File: src/rtl/ip_chksum_arb.sv
// ----------------------------------------------------------------------------
// ip_chksum_arb
//
// Shares one IP checksum engine between NUM_REQ requesters. Each grant covers
// one packet: a single cmd beat followed by req beats up to and including the
// beat flagged last. Requesters are served round-robin. The requester id of
// every accepted cmd is pushed into a small tag FIFO so that engine results,
// which come back in packet order, are steered to the requester that issued
// them.
//
// Ports
//   clk, rst            clock, synchronous active-low reset (0 = reset)
//   req_cmd_*           per-requester cmd channel (val/enable/start/offset/init,
//                       rdy back); requester i occupies slice i of each bus
//   req_data/keep/val/last, req_rdy
//                       per-requester req data stream
//   req_resp_val/rdy    per-requester result handshake
//   req_resp_chksum     result value, shared by all requesters
//   chksum_cmd_*        cmd channel towards the engine
//   chksum_req_*        req data stream towards the engine
//   chksum_resp_*       result channel from the engine
//
// Optional feature (macro IP_CHKSUM_ARB_STATS_EN)
//   stats_grant_cnt        per-requester cmd-handshake counters (32 bit each)
//   stats_fifo_full_cycles cycles spent idle with a cmd blocked by a full FIFO
// ----------------------------------------------------------------------------
module ip_chksum_arb #(
    parameter int NUM_REQ    = 2,
    parameter int DATA_WIDTH = 512,
    parameter int KEEP_WIDTH = DATA_WIDTH / 8,
    parameter int TAG_DEPTH  = 4,
    parameter int REQ_W      = $clog2(NUM_REQ)
) (
    input  logic                          clk,
    input  logic                          rst,

    input  logic [NUM_REQ-1:0]            req_cmd_val,
    input  logic [NUM_REQ-1:0]            req_cmd_enable,
    input  logic [NUM_REQ*8-1:0]          req_cmd_start,
    input  logic [NUM_REQ*8-1:0]          req_cmd_offset,
    input  logic [NUM_REQ*16-1:0]         req_cmd_init,
    output logic [NUM_REQ-1:0]            req_cmd_rdy,

    input  logic [NUM_REQ*DATA_WIDTH-1:0] req_data,
    input  logic [NUM_REQ*KEEP_WIDTH-1:0] req_keep,
    input  logic [NUM_REQ-1:0]            req_val,
    input  logic [NUM_REQ-1:0]            req_last,
    output logic [NUM_REQ-1:0]            req_rdy,

    output logic [NUM_REQ-1:0]            req_resp_val,
    output logic [15:0]                   req_resp_chksum,
    input  logic [NUM_REQ-1:0]            req_resp_rdy,

    output logic                          chksum_cmd_val,
    output logic                          chksum_cmd_enable,
    output logic [7:0]                    chksum_cmd_start,
    output logic [7:0]                    chksum_cmd_offset,
    output logic [15:0]                   chksum_cmd_init,
    input  logic                          chksum_cmd_rdy,

    output logic [DATA_WIDTH-1:0]         chksum_req_data,
    output logic [KEEP_WIDTH-1:0]         chksum_req_keep,
    output logic                          chksum_req_val,
    output logic                          chksum_req_last,
    input  logic                          chksum_req_rdy,

    input  logic                          chksum_resp_val,
    input  logic [15:0]                   chksum_resp_chksum,
    output logic                          chksum_resp_rdy
`ifdef IP_CHKSUM_ARB_STATS_EN
    ,
    output logic [NUM_REQ*32-1:0]         stats_grant_cnt,
    output logic [31:0]                   stats_fifo_full_cycles
`endif
);

    localparam int PTR_W = (TAG_DEPTH > 1) ? $clog2(TAG_DEPTH) : 1;
    localparam int CNT_W = PTR_W + 1;

    typedef enum logic [1:0] {
        IDLE = 2'd0,
        CMD  = 2'd1,
        DATA = 2'd2
    } state_t;

    state_t             state;
    logic [REQ_W-1:0]   grant_id;
    logic [REQ_W-1:0]   rr_ptr;
    logic [REQ_W-1:0]   rr_pick;
    logic [REQ_W-1:0]   rr_next;

    logic [REQ_W-1:0]   tag_mem [TAG_DEPTH];
    logic [PTR_W-1:0]   wr_ptr;
    logic [PTR_W-1:0]   rd_ptr;
    logic [CNT_W-1:0]   tag_count;
    logic               fifo_full;
    logic               fifo_empty;
    logic [REQ_W-1:0]   head_tag;

    logic               cmd_fire;
    logic               data_fire;
    logic               tag_push;
    logic               tag_pop;

    logic [7:0]            start_arr  [NUM_REQ];
    logic [7:0]            offset_arr [NUM_REQ];
    logic [15:0]           init_arr   [NUM_REQ];
    logic [DATA_WIDTH-1:0] data_arr   [NUM_REQ];
    logic [KEEP_WIDTH-1:0] keep_arr   [NUM_REQ];

    // Split the flat per-requester buses into arrays so the grant mux is a
    // plain array index.
    for (genvar g = 0; g < NUM_REQ; g++) begin : g_unpack
        assign start_arr[g]  = req_cmd_start[g*8 +: 8];
        assign offset_arr[g] = req_cmd_offset[g*8 +: 8];
        assign init_arr[g]   = req_cmd_init[g*16 +: 16];
        assign data_arr[g]   = req_data[g*DATA_WIDTH +: DATA_WIDTH];
        assign keep_arr[g]   = req_keep[g*KEEP_WIDTH +: KEEP_WIDTH];
    end

    assign fifo_full  = (tag_count == CNT_W'(TAG_DEPTH));
    assign fifo_empty = (tag_count == '0);
    assign head_tag   = tag_mem[rd_ptr];

    assign cmd_fire  = (state == CMD)  && req_cmd_val[grant_id] && chksum_cmd_rdy;
    assign data_fire = (state == DATA) && req_val[grant_id] && chksum_req_rdy;
    assign tag_push  = cmd_fire;
    assign tag_pop   = chksum_resp_val && chksum_resp_rdy;

    assign rr_next = (grant_id == REQ_W'(NUM_REQ - 1)) ? '0 : grant_id + REQ_W'(1);

    // Round-robin pick: first pending cmd at or above rr_ptr, wrapping.
    // The sum rr_ptr+i carries one extra bit so the wrap works for any
    // NUM_REQ, not only powers of two.
    always_comb begin
        logic [REQ_W:0] idx_w;
        logic           found;
        rr_pick = rr_ptr;
        found   = 1'b0;
        idx_w   = '0;
        for (int i = 0; i < NUM_REQ; i++) begin
            idx_w = {1'b0, rr_ptr} + (REQ_W+1)'(i);
            if (idx_w >= (REQ_W+1)'(NUM_REQ)) begin
                idx_w = idx_w - (REQ_W+1)'(NUM_REQ);
            end
            if (!found && req_cmd_val[idx_w[REQ_W-1:0]]) begin
                found   = 1'b1;
                rr_pick = idx_w[REQ_W-1:0];
            end
        end
    end

    // Packet-level arbiter. A new grant is only taken in IDLE with tag room;
    // once granted, the arbiter stays with that requester through its last
    // req beat, which leaves one idle cycle between packets.
    always_ff @(posedge clk) begin
        if (!rst) begin
            state    <= IDLE;
            grant_id <= '0;
            rr_ptr   <= '0;
        end else begin
            case (state)
                IDLE: begin
                    if ((|req_cmd_val) && !fifo_full) begin
                        grant_id <= rr_pick;
                        state    <= CMD;
                    end
                end
                CMD: begin
                    if (cmd_fire) begin
                        rr_ptr <= rr_next;
                        state  <= DATA;
                    end
                end
                DATA: begin
                    if (data_fire && req_last[grant_id]) begin
                        state <= IDLE;
                    end
                end
                default: state <= IDLE;
            endcase
        end
    end

    // Forward path mux. Readies must pass straight through in the same
    // cycle, so these are decoded from the registered state and grant rather
    // than registered themselves; everything is zero outside CMD/DATA.
    always_comb begin
        chksum_cmd_val    = 1'b0;
        chksum_cmd_enable = 1'b0;
        chksum_cmd_start  = '0;
        chksum_cmd_offset = '0;
        chksum_cmd_init   = '0;
        req_cmd_rdy       = '0;
        chksum_req_data   = '0;
        chksum_req_keep   = '0;
        chksum_req_val    = 1'b0;
        chksum_req_last   = 1'b0;
        req_rdy           = '0;
        case (state)
            CMD: begin
                chksum_cmd_val        = req_cmd_val[grant_id];
                chksum_cmd_enable     = req_cmd_enable[grant_id];
                chksum_cmd_start      = start_arr[grant_id];
                chksum_cmd_offset     = offset_arr[grant_id];
                chksum_cmd_init       = init_arr[grant_id];
                req_cmd_rdy[grant_id] = chksum_cmd_rdy;
            end
            DATA: begin
                chksum_req_data   = data_arr[grant_id];
                chksum_req_keep   = keep_arr[grant_id];
                chksum_req_val    = req_val[grant_id];
                chksum_req_last   = req_last[grant_id];
                req_rdy[grant_id] = chksum_req_rdy;
            end
            default: ;
        endcase
    end

    // Result steering by the oldest outstanding tag. With no tag queued the
    // engine is simply not acknowledged, so a stray result stays pending.
    always_comb begin
        req_resp_val           = '0;
        req_resp_val[head_tag] = chksum_resp_val & ~fifo_empty;
        chksum_resp_rdy        = req_resp_rdy[head_tag] & ~fifo_empty;
    end

    assign req_resp_chksum = chksum_resp_chksum;

    // Tag FIFO. Push and pop may coincide; the count only moves when exactly
    // one of them happens. Pointers wrap naturally as TAG_DEPTH is 2^n.
    always_ff @(posedge clk) begin
        if (!rst) begin
            wr_ptr    <= '0;
            rd_ptr    <= '0;
            tag_count <= '0;
            for (int i = 0; i < TAG_DEPTH; i++) begin
                tag_mem[i] <= '0;
            end
        end else begin
            if (tag_push) begin
                tag_mem[wr_ptr] <= grant_id;
                wr_ptr          <= wr_ptr + PTR_W'(1);
            end
            if (tag_pop) begin
                rd_ptr <= rd_ptr + PTR_W'(1);
            end
            case ({tag_push, tag_pop})
                2'b10:   tag_count <= tag_count + CNT_W'(1);
                2'b01:   tag_count <= tag_count - CNT_W'(1);
                default: ;
            endcase
        end
    end

`ifdef IP_CHKSUM_ARB_STATS_EN
    logic [31:0] grant_cnt [NUM_REQ];
    logic [31:0] full_cycles;

    // Activity counters; both wrap at 2^32 and clear with the arbiter.
    always_ff @(posedge clk) begin
        if (!rst) begin
            for (int i = 0; i < NUM_REQ; i++) begin
                grant_cnt[i] <= '0;
            end
            full_cycles <= '0;
        end else begin
            if (cmd_fire) begin
                grant_cnt[grant_id] <= grant_cnt[grant_id] + 32'd1;
            end
            if ((state == IDLE) && (|req_cmd_val) && fifo_full) begin
                full_cycles <= full_cycles + 32'd1;
            end
        end
    end

    for (genvar g = 0; g < NUM_REQ; g++) begin : g_stats
        assign stats_grant_cnt[g*32 +: 32] = grant_cnt[g];
    end
    assign stats_fifo_full_cycles = full_cycles;
`endif

endmodule

File: config.mk
export PLATFORM = ihp-sg13g2
export DESIGN_NAME = ip_chksum_arb
export DESIGN_NICKNAME = d
export VERILOG_FILES = /design/src/rtl/ip_chksum_arb.sv
export SDC_FILE = /design/constraint.sdc
export NUM_CORES = 1
export LEC_CHECK = 0
export BUFFER_PORTS_ARGS = -buffer_cell sg13g2_buf_2
export CAP_MARGIN = 20
export CORE_AREA = 25 25 621 624
export DETAILED_ROUTE_END_ITERATION = 12
export DIE_AREA = 0 0 646 649
export PLACE_DENSITY = 0.3
export SETUP_SLACK_MARGIN = 0.1
export SYNTH_ARGS = -nofsm -noshare
export SYNTH_HDL_FRONTEND = slang
export SYNTH_SLANG_ARGS = --single-unit
File: constraint.sdc
create_clock -name clk -period 2.3 [get_ports clk]
set_input_delay 0.345 -clock clk [delete_from_list [all_inputs] [get_ports clk]]
set_output_delay 0.345 -clock clk [all_outputs]
set_load 0.01 [all_outputs]
==> results of run 1 <==
synth_stat cells (2+ instances only):
master,n
sg13g2_xnor2_1,4
sg13g2_buf_8,6
sg13g2_nor2_1,12
sg13g2_buf_1,144
sg13g2_buf_4,9
sg13g2_nand2b_1,613
sg13g2_dfrbpq_1,17
sg13g2_nand2_1,611
sg13g2_nor2b_1,3
sg13g2_a21oi_1,615
sg13g2_mux2_1,7
sg13g2_mux2_2,2
sg13g2_o21ai_1,3
sg13g2_nand3_1,5
sg13g2_inv_1,6
sg13g2_and2_1,12
sg13g2_and3_1,2
sg13g2_buf_2,75
sg13g2_nor2b_2,2
sg13g2_a22oi_1,2
sg13g2_nor3_1,4
per-layer routing:
layer / up-vias / share of wire (%) / track usage [%]
Metal1: 11000 / - / -
Metal2: 12100 / 50 / 21.4
Metal3: 1081 / 46 / 15.7
Metal4: 208 / 3.4 / 0.753
Metal5: - / 0.76 / 0.203
logic make-up after synthesis:
logic type / count (synthesis)
xor+xnor: 5
other cells: 1
mux: 10
simple gates: 1268
buf+inv: 240
flops: 17
compound gates: 622
layout make-up:
class | count | area, um^2 | share of cell area [%]
Antenna cell | 39 | 212 | 0.564
Sequential cell | 17 | 833 | 2.21
Multi-Input combinational cell | 1905 | 16300 | 43.4
Tie cell | 17 | 123 | 0.328
Inverter | 6 | 32.7 | 0.0867
Clock inverter | 3 | 16.3 | 0.0434
Clock buffer | 5 | 227 | 0.602
Timing Repair Buffer | 2204 | 19900 | 52.8
power breakdown:
| part | internal (uW) | total, uW | switching (uW) |
|---|---|---|---|
| Sequential | 423 | 434 | 10.9 |
| Combinational | 1270 | 2730 | 1460 |
| Clock | 320 | 453 | 114 |
| Total | 2020 | 3620 | 1580 |
final timing paths:
| path | startpoint | to | slack, ns | cells after the start |
|---|---|---|---|---|
| min | rr_ptr | rr_ptr | 0.33 | 2 |
| max | state[0] | chksum_req_data[216] | 0.22 | 8 |
| max reg2reg | grant_id | state[1] | 0.74 | 9 |
| min reg2reg | rr_ptr | rr_ptr | 0.33 | 2 |
metrics by stage:
step,utilization [%],total power [uW]
after floorplan,-,1510
after global routing,10.6,3860
final,10.6,3620
after detailed placement,10.5,3170
after global placement,10.5,3180
after CTS,10.5,3620
critical path: stages (launching register included):
cell and delay (ns):
sg13g2_dfrbpq_1 0.20, sg13g2_nand2b_1 0.16, sg13g2_buf_8 0.14, sg13g2_buf_8 0.11
sg13g2_buf_2 0.09, sg13g2_buf_1 0.20, sg13g2_buf_1 0.18, sg13g2_a21oi_1 0.30
sg13g2_buf_2 0.19
placed cells by master, fill, tap and decap left out:
cell type         count
sg13g2_a21oi_1      615
sg13g2_a21oi_2        1
sg13g2_a221oi_1       1
sg13g2_a22oi_1        2
sg13g2_and2_1        12
sg13g2_and2_2         1
sg13g2_and3_1         2
sg13g2_and3_2         1
sg13g2_antennanp     39
sg13g2_buf_1        304
sg13g2_buf_16        10
sg13g2_buf_2       1877
sg13g2_buf_4          1
sg13g2_buf_8         17
sg13g2_dfrbpq_1      17
sg13g2_inv_1          9
sg13g2_mux2_1         7
sg13g2_mux2_2         2
sg13g2_mux4_1         1
sg13g2_nand2_1      611
sg13g2_nand2b_1     613
sg13g2_nand3_1        5
sg13g2_nand3b_1       1
sg13g2_nor2_1        12
sg13g2_nor2b_1        3
sg13g2_nor2b_2        2
sg13g2_nor3_1         4
sg13g2_o21ai_1        3
sg13g2_or2_1          1
sg13g2_tiehi         17
sg13g2_xnor2_1        4
sg13g2_xor2_1         1
==> impl_metrics.json, run 1 <==
{
  "status": "complete, no violations",
  "num_vias": 24400,
  "drv_fanout": 0,
  "placed_area_mm2": 0.0372,
  "slew_headroom_pct": 85.9,
  "wl_mm": 322,
  "timing.critical_path.required_ns": 1.96,
  "setup_violations": 0,
  "combinational_family_with_the_most_area_after_synthesis": "simple AND/OR/NAND/NOR gates",
  "layout-drive-gt1-share_pct": 46.0,
  "synth_xor_xnor_area_share_pct": 0.378,
  "grt_setup_unrepaired": "true",
  "cts_inserted_buffers": 5,
  "routed_metal3_length_mm": 149,
  "detail_route.drc_violations": 0,
  "largest_net_degree_at_the_start_of_global_routing": 9,
  "grt_pass1_vias": 24300,
  "fillCellCount": 27900,
  "peakVddDrop_mv": 2.38,
  "yosys-top-cells-area": "sg13g2_a21oi_1 29%, sg13g2_nand2b_1 29%, sg13g2_nand2_1 23%",
  "most_used_flip_flop_cell_after_synthesis": "sg13g2_dfrbpq_1",
  "slew_violations": 0,
  "placed_cells": 4149,
  "cts-root-to-sink-buffers": 2,
  "post_syn_area_per_cell_um2": 8.88,
  "postCtsHoldBufs": 0,
  "fin_setup_tns_ns": 0,
  "tritoncts_clock_tree": "done",
  "ys_ff_latch": 17,
  "finalWorstPathRequiredPeriod_ns": 2.08,
  "die_height_um": 649,
  "synth_top_cell_by_area": "sg13g2_a21oi_1",
  "synth_area_mm2": 0.0192,
  "final-hold-violation-count": 0,
  "tap_cells": 0,
  "number_of_cell_rows": 158,
  "routed_wire_length_per_instance_um": 76.8,
  "post_cts.resized_instances": 0,
  "synth_seq_area_share_pct": 4.34,
  "worstSetupStartpointType": "flop",
  "die_width_um": 646,
  "firstDrtPassIters": 5,
  "grt_pass1_wl_mm": 376,
  "post-dp-hpwl_mm": 309,
  "hold_wc_path_type": "reg2reg",
  "netlist-cell-type-count": 30,
  "area_growth_syn_to_layout_pct": 96.1,
  "cts-htree-levels": 2,
  "syn_inst": 2163,
  "clock_latency_of_the_later_clocked_register_in_the_worst_skew_pair_ns": 0.13,
  "effective_utilization_at_floorplan_pct": 5.40,
  "path_clk_slew_ns": 0.02,
  "vias_per_cell": 5.81,
  "synth_compound_gate_area_share_pct": 29.5,
  "clock-skew-final_ns": 0.00148,
  "ys.warnings.count": 1,
  "critPathCaptureType": "primary output",
  "tightestPinTransition_ns": 0.354,
  "cts.sink_count": 17,
  "detail_route.wirelength.metal2_mm": 160,
  "achievable-frequency_ghz": 0.480,
  "cts_post_setup_buffers_inserted": 0,
  "clk_root_buffer_cell": "sg13g2_buf_16",
  "final_critical_path_setup_slack_ns": 0.216,
  "pwrdens_mw_per_mm2": 96.1,
  "pre_cts_ws_ns": 0.339,
  "finalCritPeriodShare_pct": 90.6,
  "critical_path_arrival_ns": 1.74,
  "gr-total-overflow": 0,
  "final_area_mm2": 0.0377,
  "metal4_length_mm": 10.9,
  "design.die.area_mm2": 0.419,
  "area_fraction_in_and_or_nand_and_nor_cells_after_synthesis_pct": 54.1,
  "post-synth-top-area-fraction_pct": 29.1,
  "worst-path-max-fanout": 8,
  "grt_usage_pct": 9.38,
  "worstSetupPathType": "reg2out",
  "ant_nets": 0,
  "gp_congestion": 0.708,
  "first_iter_violations": 2042,
  "final_cell_count_no_fill": 4196,
  "floorplan.io_pins": 1882,
  "core-area_mm2": 0.355,
  "timing.hold.ws_ns": 0.326,
  "nNetsFinal": 5403,
  "power_leakage_uw": 19.9,
  "post_synth_mux_area_share_pct": 1.07,
  "antenna_violations_before_repair": 143,
  "maxCapViolCount": 0,
  "portBuffers": 1849
}
(Power assumes the default switching activity.)
==> run 2, diff against run 1 <==
CTS_BUF_LIST = sg13g2_buf_4 sg13g2_buf_8   (was not set)
==> impl_metrics.json, run 2 (synthesis gave the netlist of run 1 again) <==
{
  "postCtsHoldBufs": 0,
  "clock-skew-final_ns": 0.00243,
  "wl_mm": 322,
  "grt_util_metal2_pct": 21.4,
  "setup_violations": 0,
  "cts-htree-levels": 2,
  "floorplan.io_pins": 1882,
  "first_iter_violations": 2034,
  "tritoncts_clock_tree": "done",
  "maxCapViolCount": 0,
  "design.die.area_mm2": 0.419,
  "firstDrtPassIters": 5,
  "hold_wc_path_type": "reg2reg",
  "layout_common_cells": "1877 x sg13g2_buf_2, 615 x sg13g2_a21oi_1, 613 x sg13g2_nand2b_1",
  "tightestPinTransition_ns": 0.354,
  "worst-path-max-fanout": 8,
  "final-hold-violation-count": 0,
  "area_growth_syn_to_layout_pct": 95.5,
  "grt_util_metal4_pct": 0.753,
  "portBuffers": 1849,
  "finalWorstPathRequiredPeriod_ns": 2.10,
  "grt_setup_unrepaired": "true",
  "peakVddDrop_mv": 2.86,
  "grt_pass1_vias": 24300,
  "slew_headroom_pct": 85.9,
  "layout-drive-gt1-share_pct": 46.0,
  "timing.critical_path.required_ns": 1.96,
  "critical_path_arrival_ns": 1.75,
  "gr-total-overflow": 0,
  "cts.sink_count": 17,
  "core-area_mm2": 0.355,
  "finalCritPeriodShare_pct": 91.2,
  "num_vias": 24300,
  "grt_usage_pct": 9.38,
  "tap_cells": 0,
  "cts_inserted_buffers": 5,
  "path_clk_slew_ns": 0.03,
  "cts-root-to-sink-buffers": 2,
  "drv_fanout": 0,
  "slew_violations": 0,
  "vias_per_cell": 5.78,
  "routed_wire_length_per_instance_um": 76.8,
  "fin_setup_tns_ns": 0,
  "fillCellCount": 27900,
  "die_width_um": 646,
  "worstSetupPathType": "reg2out",
  "nNetsFinal": 5403,
  "largest_net_degree_at_the_start_of_global_routing": 9,
  "gr-usage-metal3_pct": 15.7,
  "effective_utilization_at_floorplan_pct": 5.40,
  "worstSetupStartpointType": "flop",
  "top_usage_layer": "Metal2",
  "grt_pass1_wl_mm": 376,
  "number_of_cell_rows": 158,
  "timing.hold.ws_ns": 0.318,
  "pwrdens_mw_per_mm2": 91.6,
  "critPathCaptureType": "primary output",
  "gp_congestion": 0.708,
  "clock_latency_of_the_later_clocked_register_in_the_worst_skew_pair_ns": 0.14,
  "power_leakage_uw": 19.9,
  "achievable-frequency_ghz": 0.477,
  "layout.cells.most_common": "sg13g2_buf_2",
  "antenna_violations_before_repair": 143,
  "detail_route.drc_violations": 0,
  "ant_nets": 0,
  "post_cts.resized_instances": 0,
  "status": "complete, no violations",
  "cts_post_setup_buffers_inserted": 0,
  "post-dp-hpwl_mm": 309,
  "clk_root_buffer_cell": "sg13g2_buf_8",
  "die_height_um": 649
}
run 2: changes by cell type in the layout (fill, tap and decap cells not counted), sizes merged:
cell | before | now
antennanp | 39 | 38
run 2: worst max-delay path, cell delays in order (launching register included):
cell	delay (ns)
sg13g2_dfrbpq_1	0.20
sg13g2_nand2b_1	0.16
sg13g2_buf_8	0.14
sg13g2_buf_8	0.11
sg13g2_buf_2	0.10
sg13g2_buf_1	0.20
sg13g2_buf_1	0.18
sg13g2_a21oi_1	0.30
sg13g2_buf_2	0.19
run 2: per-layer routing:
layer	share of wire [%]	wire length, um
Metal2	50	160000
Metal3	46	149000
Metal4	3.2	10400
Metal5	0.77	2470
run 2: power by group:
group | switching, uW | internal [uW] | total, uW
clock network | 92.9 | 164 | 276
logic | 1460 | 1270 | 2730
registers | 10.9 | 422 | 433
total | 1560 | 1860 | 3440
run 2: worst paths after layout:
path | slack [ns] | to | depth (start not counted) | startpoint
setup / recovery | 0.20 | chksum_req_data[216] | 8 | state[0]
hold / removal | 0.32 | rr_ptr | 2 | rr_ptr
setup reg to reg | 0.73 | state[1] | 9 | grant_id
hold reg to reg | 0.32 | rr_ptr | 2 | rr_ptr
run 2: area by class of cell:
cell class,instances,area [um^2],area share (%)
tie cells,17,123,0.329
repair buffers,2204,19900,53.0
clock inverters,3,16.3,0.0435
flip-flops and latches,17,833,2.22
diodes,38,207,0.551
inverters,6,32.7,0.0870
multi-input cells,1905,16300,43.5
clock buffers,5,118,0.314
run 2: stage by stage:
step / util [%] / area (um^2) / setup WS [ns] / cells / total power, uW
2_1_floorplan: - / 19300 / 1.16 / 2179 / 1510
3_3_place_gp: 10.5 / 37200 / 0.343 / 4149 / 3180
3_5_place_dp: 10.5 / 37200 / 0.339 / 4149 / 3170
4_1_cts: 10.5 / 37300 / 0.163 / 4157 / 3440
5_1_grt: 10.6 / 37500 / 0.0384 / 4190 / 3690
6_report: 10.6 / 37500 / 0.204 / 4195 / 3440
==> run 3, diff against run 2 <==
--- a/config.mk
+++ b/config.mk
@@ -7,8 +7,9 @@
 export LEC_CHECK = 0
+export ABC_AREA = 1
 export BUFFER_PORTS_ARGS = -buffer_cell sg13g2_buf_2
 export CAP_MARGIN = 20
-export CORE_AREA = 25 25 621 624
+export CORE_AREA = 25 25 613 616
 export CTS_BUF_LIST = sg13g2_buf_4 sg13g2_buf_8
 export DETAILED_ROUTE_END_ITERATION = 12
-export DIE_AREA = 0 0 646 649
+export DIE_AREA = 0 0 638 641
 export PLACE_DENSITY = 0.3
--- a/constraint.sdc
+++ b/constraint.sdc
@@ -3,2 +3,2 @@
 set_output_delay 0.345 -clock clk [all_outputs]
-set_load 0.01 [all_outputs]
+set_load 0.02 [all_outputs]
==> impl_metrics.json, run 3 <==
{
  "status": "complete, no violations",
  "syn_inst": 2191,
  "critical_path_arrival_ns": 1.73,
  "post-synth-top-area-fraction_pct": 31.0,
  "largest_net_degree_at_the_start_of_global_routing": 9,
  "ant_nets": 0,
  "synth_top_cell_by_area": "sg13g2_o21ai_1",
  "grt_pass1_vias": 24400,
  "critPathCaptureType": "primary output",
  "first_iter_violations": 1907,
  "synth_common_cells": "629 x sg13g2_inv_1, 620 x sg13g2_o21ai_1, 617 x sg13g2_a21oi_1",
  "detail_route.drc_violations": 0,
  "grt_setup_unrepaired": "true",
  "wl_mm": 336,
  "synth_area_mm2": 0.0182,
  "finalWorstPathRequiredPeriod_ns": 2.08,
  "design.die.area_mm2": 0.409,
  "cts.sink_count": 17,
  "die_width_um": 638,
  "worstSetupStartpointType": "flop",
  "peakVddDrop_mv": 5.54,
  "nNetsFinal": 5464,
  "vias_per_cell": 5.76,
  "clk_root_buffer_cell": "sg13g2_buf_8",
  "final-hold-violation-count": 0,
  "grt_pass1_wl_mm": 391,
  "layout-drive-gt1-share_pct": 46.5,
  "tap_cells": 0,
  "final_critical_path_setup_slack_ns": 0.222,
  "post_syn_area_per_cell_um2": 8.29,
  "setup_violations": 0,
  "gr-total-overflow": 0,
  "floorplan.io_pins": 1882,
  "cts_inserted_buffers": 5,
  "layout_common_cells": "1886 x sg13g2_buf_2, 632 x sg13g2_inv_1, 620 x sg13g2_o21ai_1",
  "clock-skew-final_ns": 0.00178,
  "post-dp-hpwl_mm": 324,
  "firstDrtPassIters": 5,
  "area_growth_syn_to_layout_pct": 107,
  "pre_cts_ws_ns": 0.220,
  "cts-root-to-sink-buffers": 2,
  "gr-usage-metal3_pct": 16.7,
  "power_leakage_uw": 19.2,
  "power.total_uw": 4890,
  "maxCapViolCount": 0,
  "clock_latency_of_the_later_clocked_register_in_the_worst_skew_pair_ns": 0.14,
  "synth.most_common_cell": "sg13g2_inv_1",
  "grt_util_metal4_pct": 0.976,
  "slew_headroom_pct": 83.6,
  "core-area_mm2": 0.344,
  "worst-path-max-fanout": 8,
  "gp_congestion": 0.738,
  "achievable-frequency_ghz": 0.481,
  "slew_violations": 0,
  "number_of_cell_rows": 155,
  "ys.warnings.count": 1,
  "yosys-top-cells-area": "sg13g2_o21ai_1 31%, sg13g2_a21oi_1 31%, sg13g2_inv_1 19%",
  "cts-htree-levels": 2,
  "path_clk_slew_ns": 0.03,
  "antenna_violations_before_repair": 180,
  "postCtsHoldBufs": 0,
  "num_vias": 24600,
  "effective_utilization_at_floorplan_pct": 5.28,
  "portBuffers": 1849,
  "grt_usage_pct": 10.1,
  "finalCritPeriodShare_pct": 90.4,
  "grt_util_metal2_pct": 22.7,
  "top_usage_layer": "Metal2",
  "hold_wc_path_type": "reg2reg",
  "finish.utilization_pct": 10.9,
  "drv_fanout": 0,
  "fin_setup_tns_ns": 0,
  "tritoncts_clock_tree": "done",
  "ys_ff_latch": 17,
  "tightestPinTransition_ns": 0.412,
  "netlist-cell-type-count": 24,
  "worstSetupPathType": "reg2out",
  "timing.critical_path.required_ns": 1.96,
  "synth_seq_area_share_pct": 4.58,
  "layout.cells.most_common": "sg13g2_buf_2",
  "die_height_um": 641,
  "pwrdens_mw_per_mm2": 130,
  "most_used_flip_flop_cell_after_synthesis": "sg13g2_dfrbpq_1",
  "routed_wire_length_per_instance_um": 78.9
}
## run 3: cell type report
class | count | area (um^2)
Fill cell | 27100 | 307000
Timing Repair Buffer | 2231 | 20800
Multi-Input combinational cell | 1311 | 11900
Inverter | 634 | 3470
Sequential cell | 17 | 833
Antenna cell | 49 | 267
Tie cell | 17 | 123
Clock buffer | 5 | 118
Clock inverter | 3 | 16.3
## run 3: critical path, cell delays in order (launching register included)
cell             delay (ns)
sg13g2_dfrbpq_1        0.24
sg13g2_inv_4           0.15
sg13g2_buf_4           0.16
sg13g2_buf_2           0.13
sg13g2_buf_2           0.15
sg13g2_buf_2           0.13
sg13g2_o21ai_1         0.07
sg13g2_a21oi_1         0.30
sg13g2_buf_2           0.24
## run 3: repair_timing
item,CTS,global route
cloned,0,0
resized for setup,2,5
endpoints found under the hold margin,0,0
setup buffers,0,0
endpoints found under the setup margin,1,11
## run 3: logic make-up after synthesis
family | after synthesis | share of synthesized area (%)
compound gates | 1240 | 62.0
xor+xnor | 1 | 0.0799
buf+inv | 862 | 30.0
flops | 17 | 4.58
other cells | 1 | 0.0400
simple gates | 70 | 3.32
## run 3: worst paths after layout
check,from,depth (start not counted),to,slack (ns)
worst max-delay path,grant_id,8,chksum_req_data[482],0.22
worst max register to register,state[0],11,tag_count[2],0.68
worst min-delay path,tag_mem[3],2,tag_mem[3],0.29
worst min register to register,tag_mem[3],2,tag_mem[3],0.29
## run 3: report_power, final
group          switching (uW)  total, uW  internal [uW]
logic                    2610       4140           1530
registers                23.0        471            448
clock network            93.1        276            164
total                    2720       4890           2140
## run 3: routing by layer
layer	up-vias	share of wire [%]	wire [um]
Metal4	280	2.9	9830
Metal3	1088	46	155000
Metal2	12100	50	168000
Metal5	-	1.1	3870
Metal1	11100	-	-
## run 3: per-stage QoR
stage | hold WS, ns | cell area [um^2] | std cells
after floorplan | 0.268 | 18300 | 2207
after global placement | 0.287 | 37100 | 4208
after detailed placement | 0.286 | 37100 | 4210
after CTS | 0.294 | 37300 | 4218
after global routing | 0.308 | 37500 | 4261
final | 0.292 | 37500 | 4267
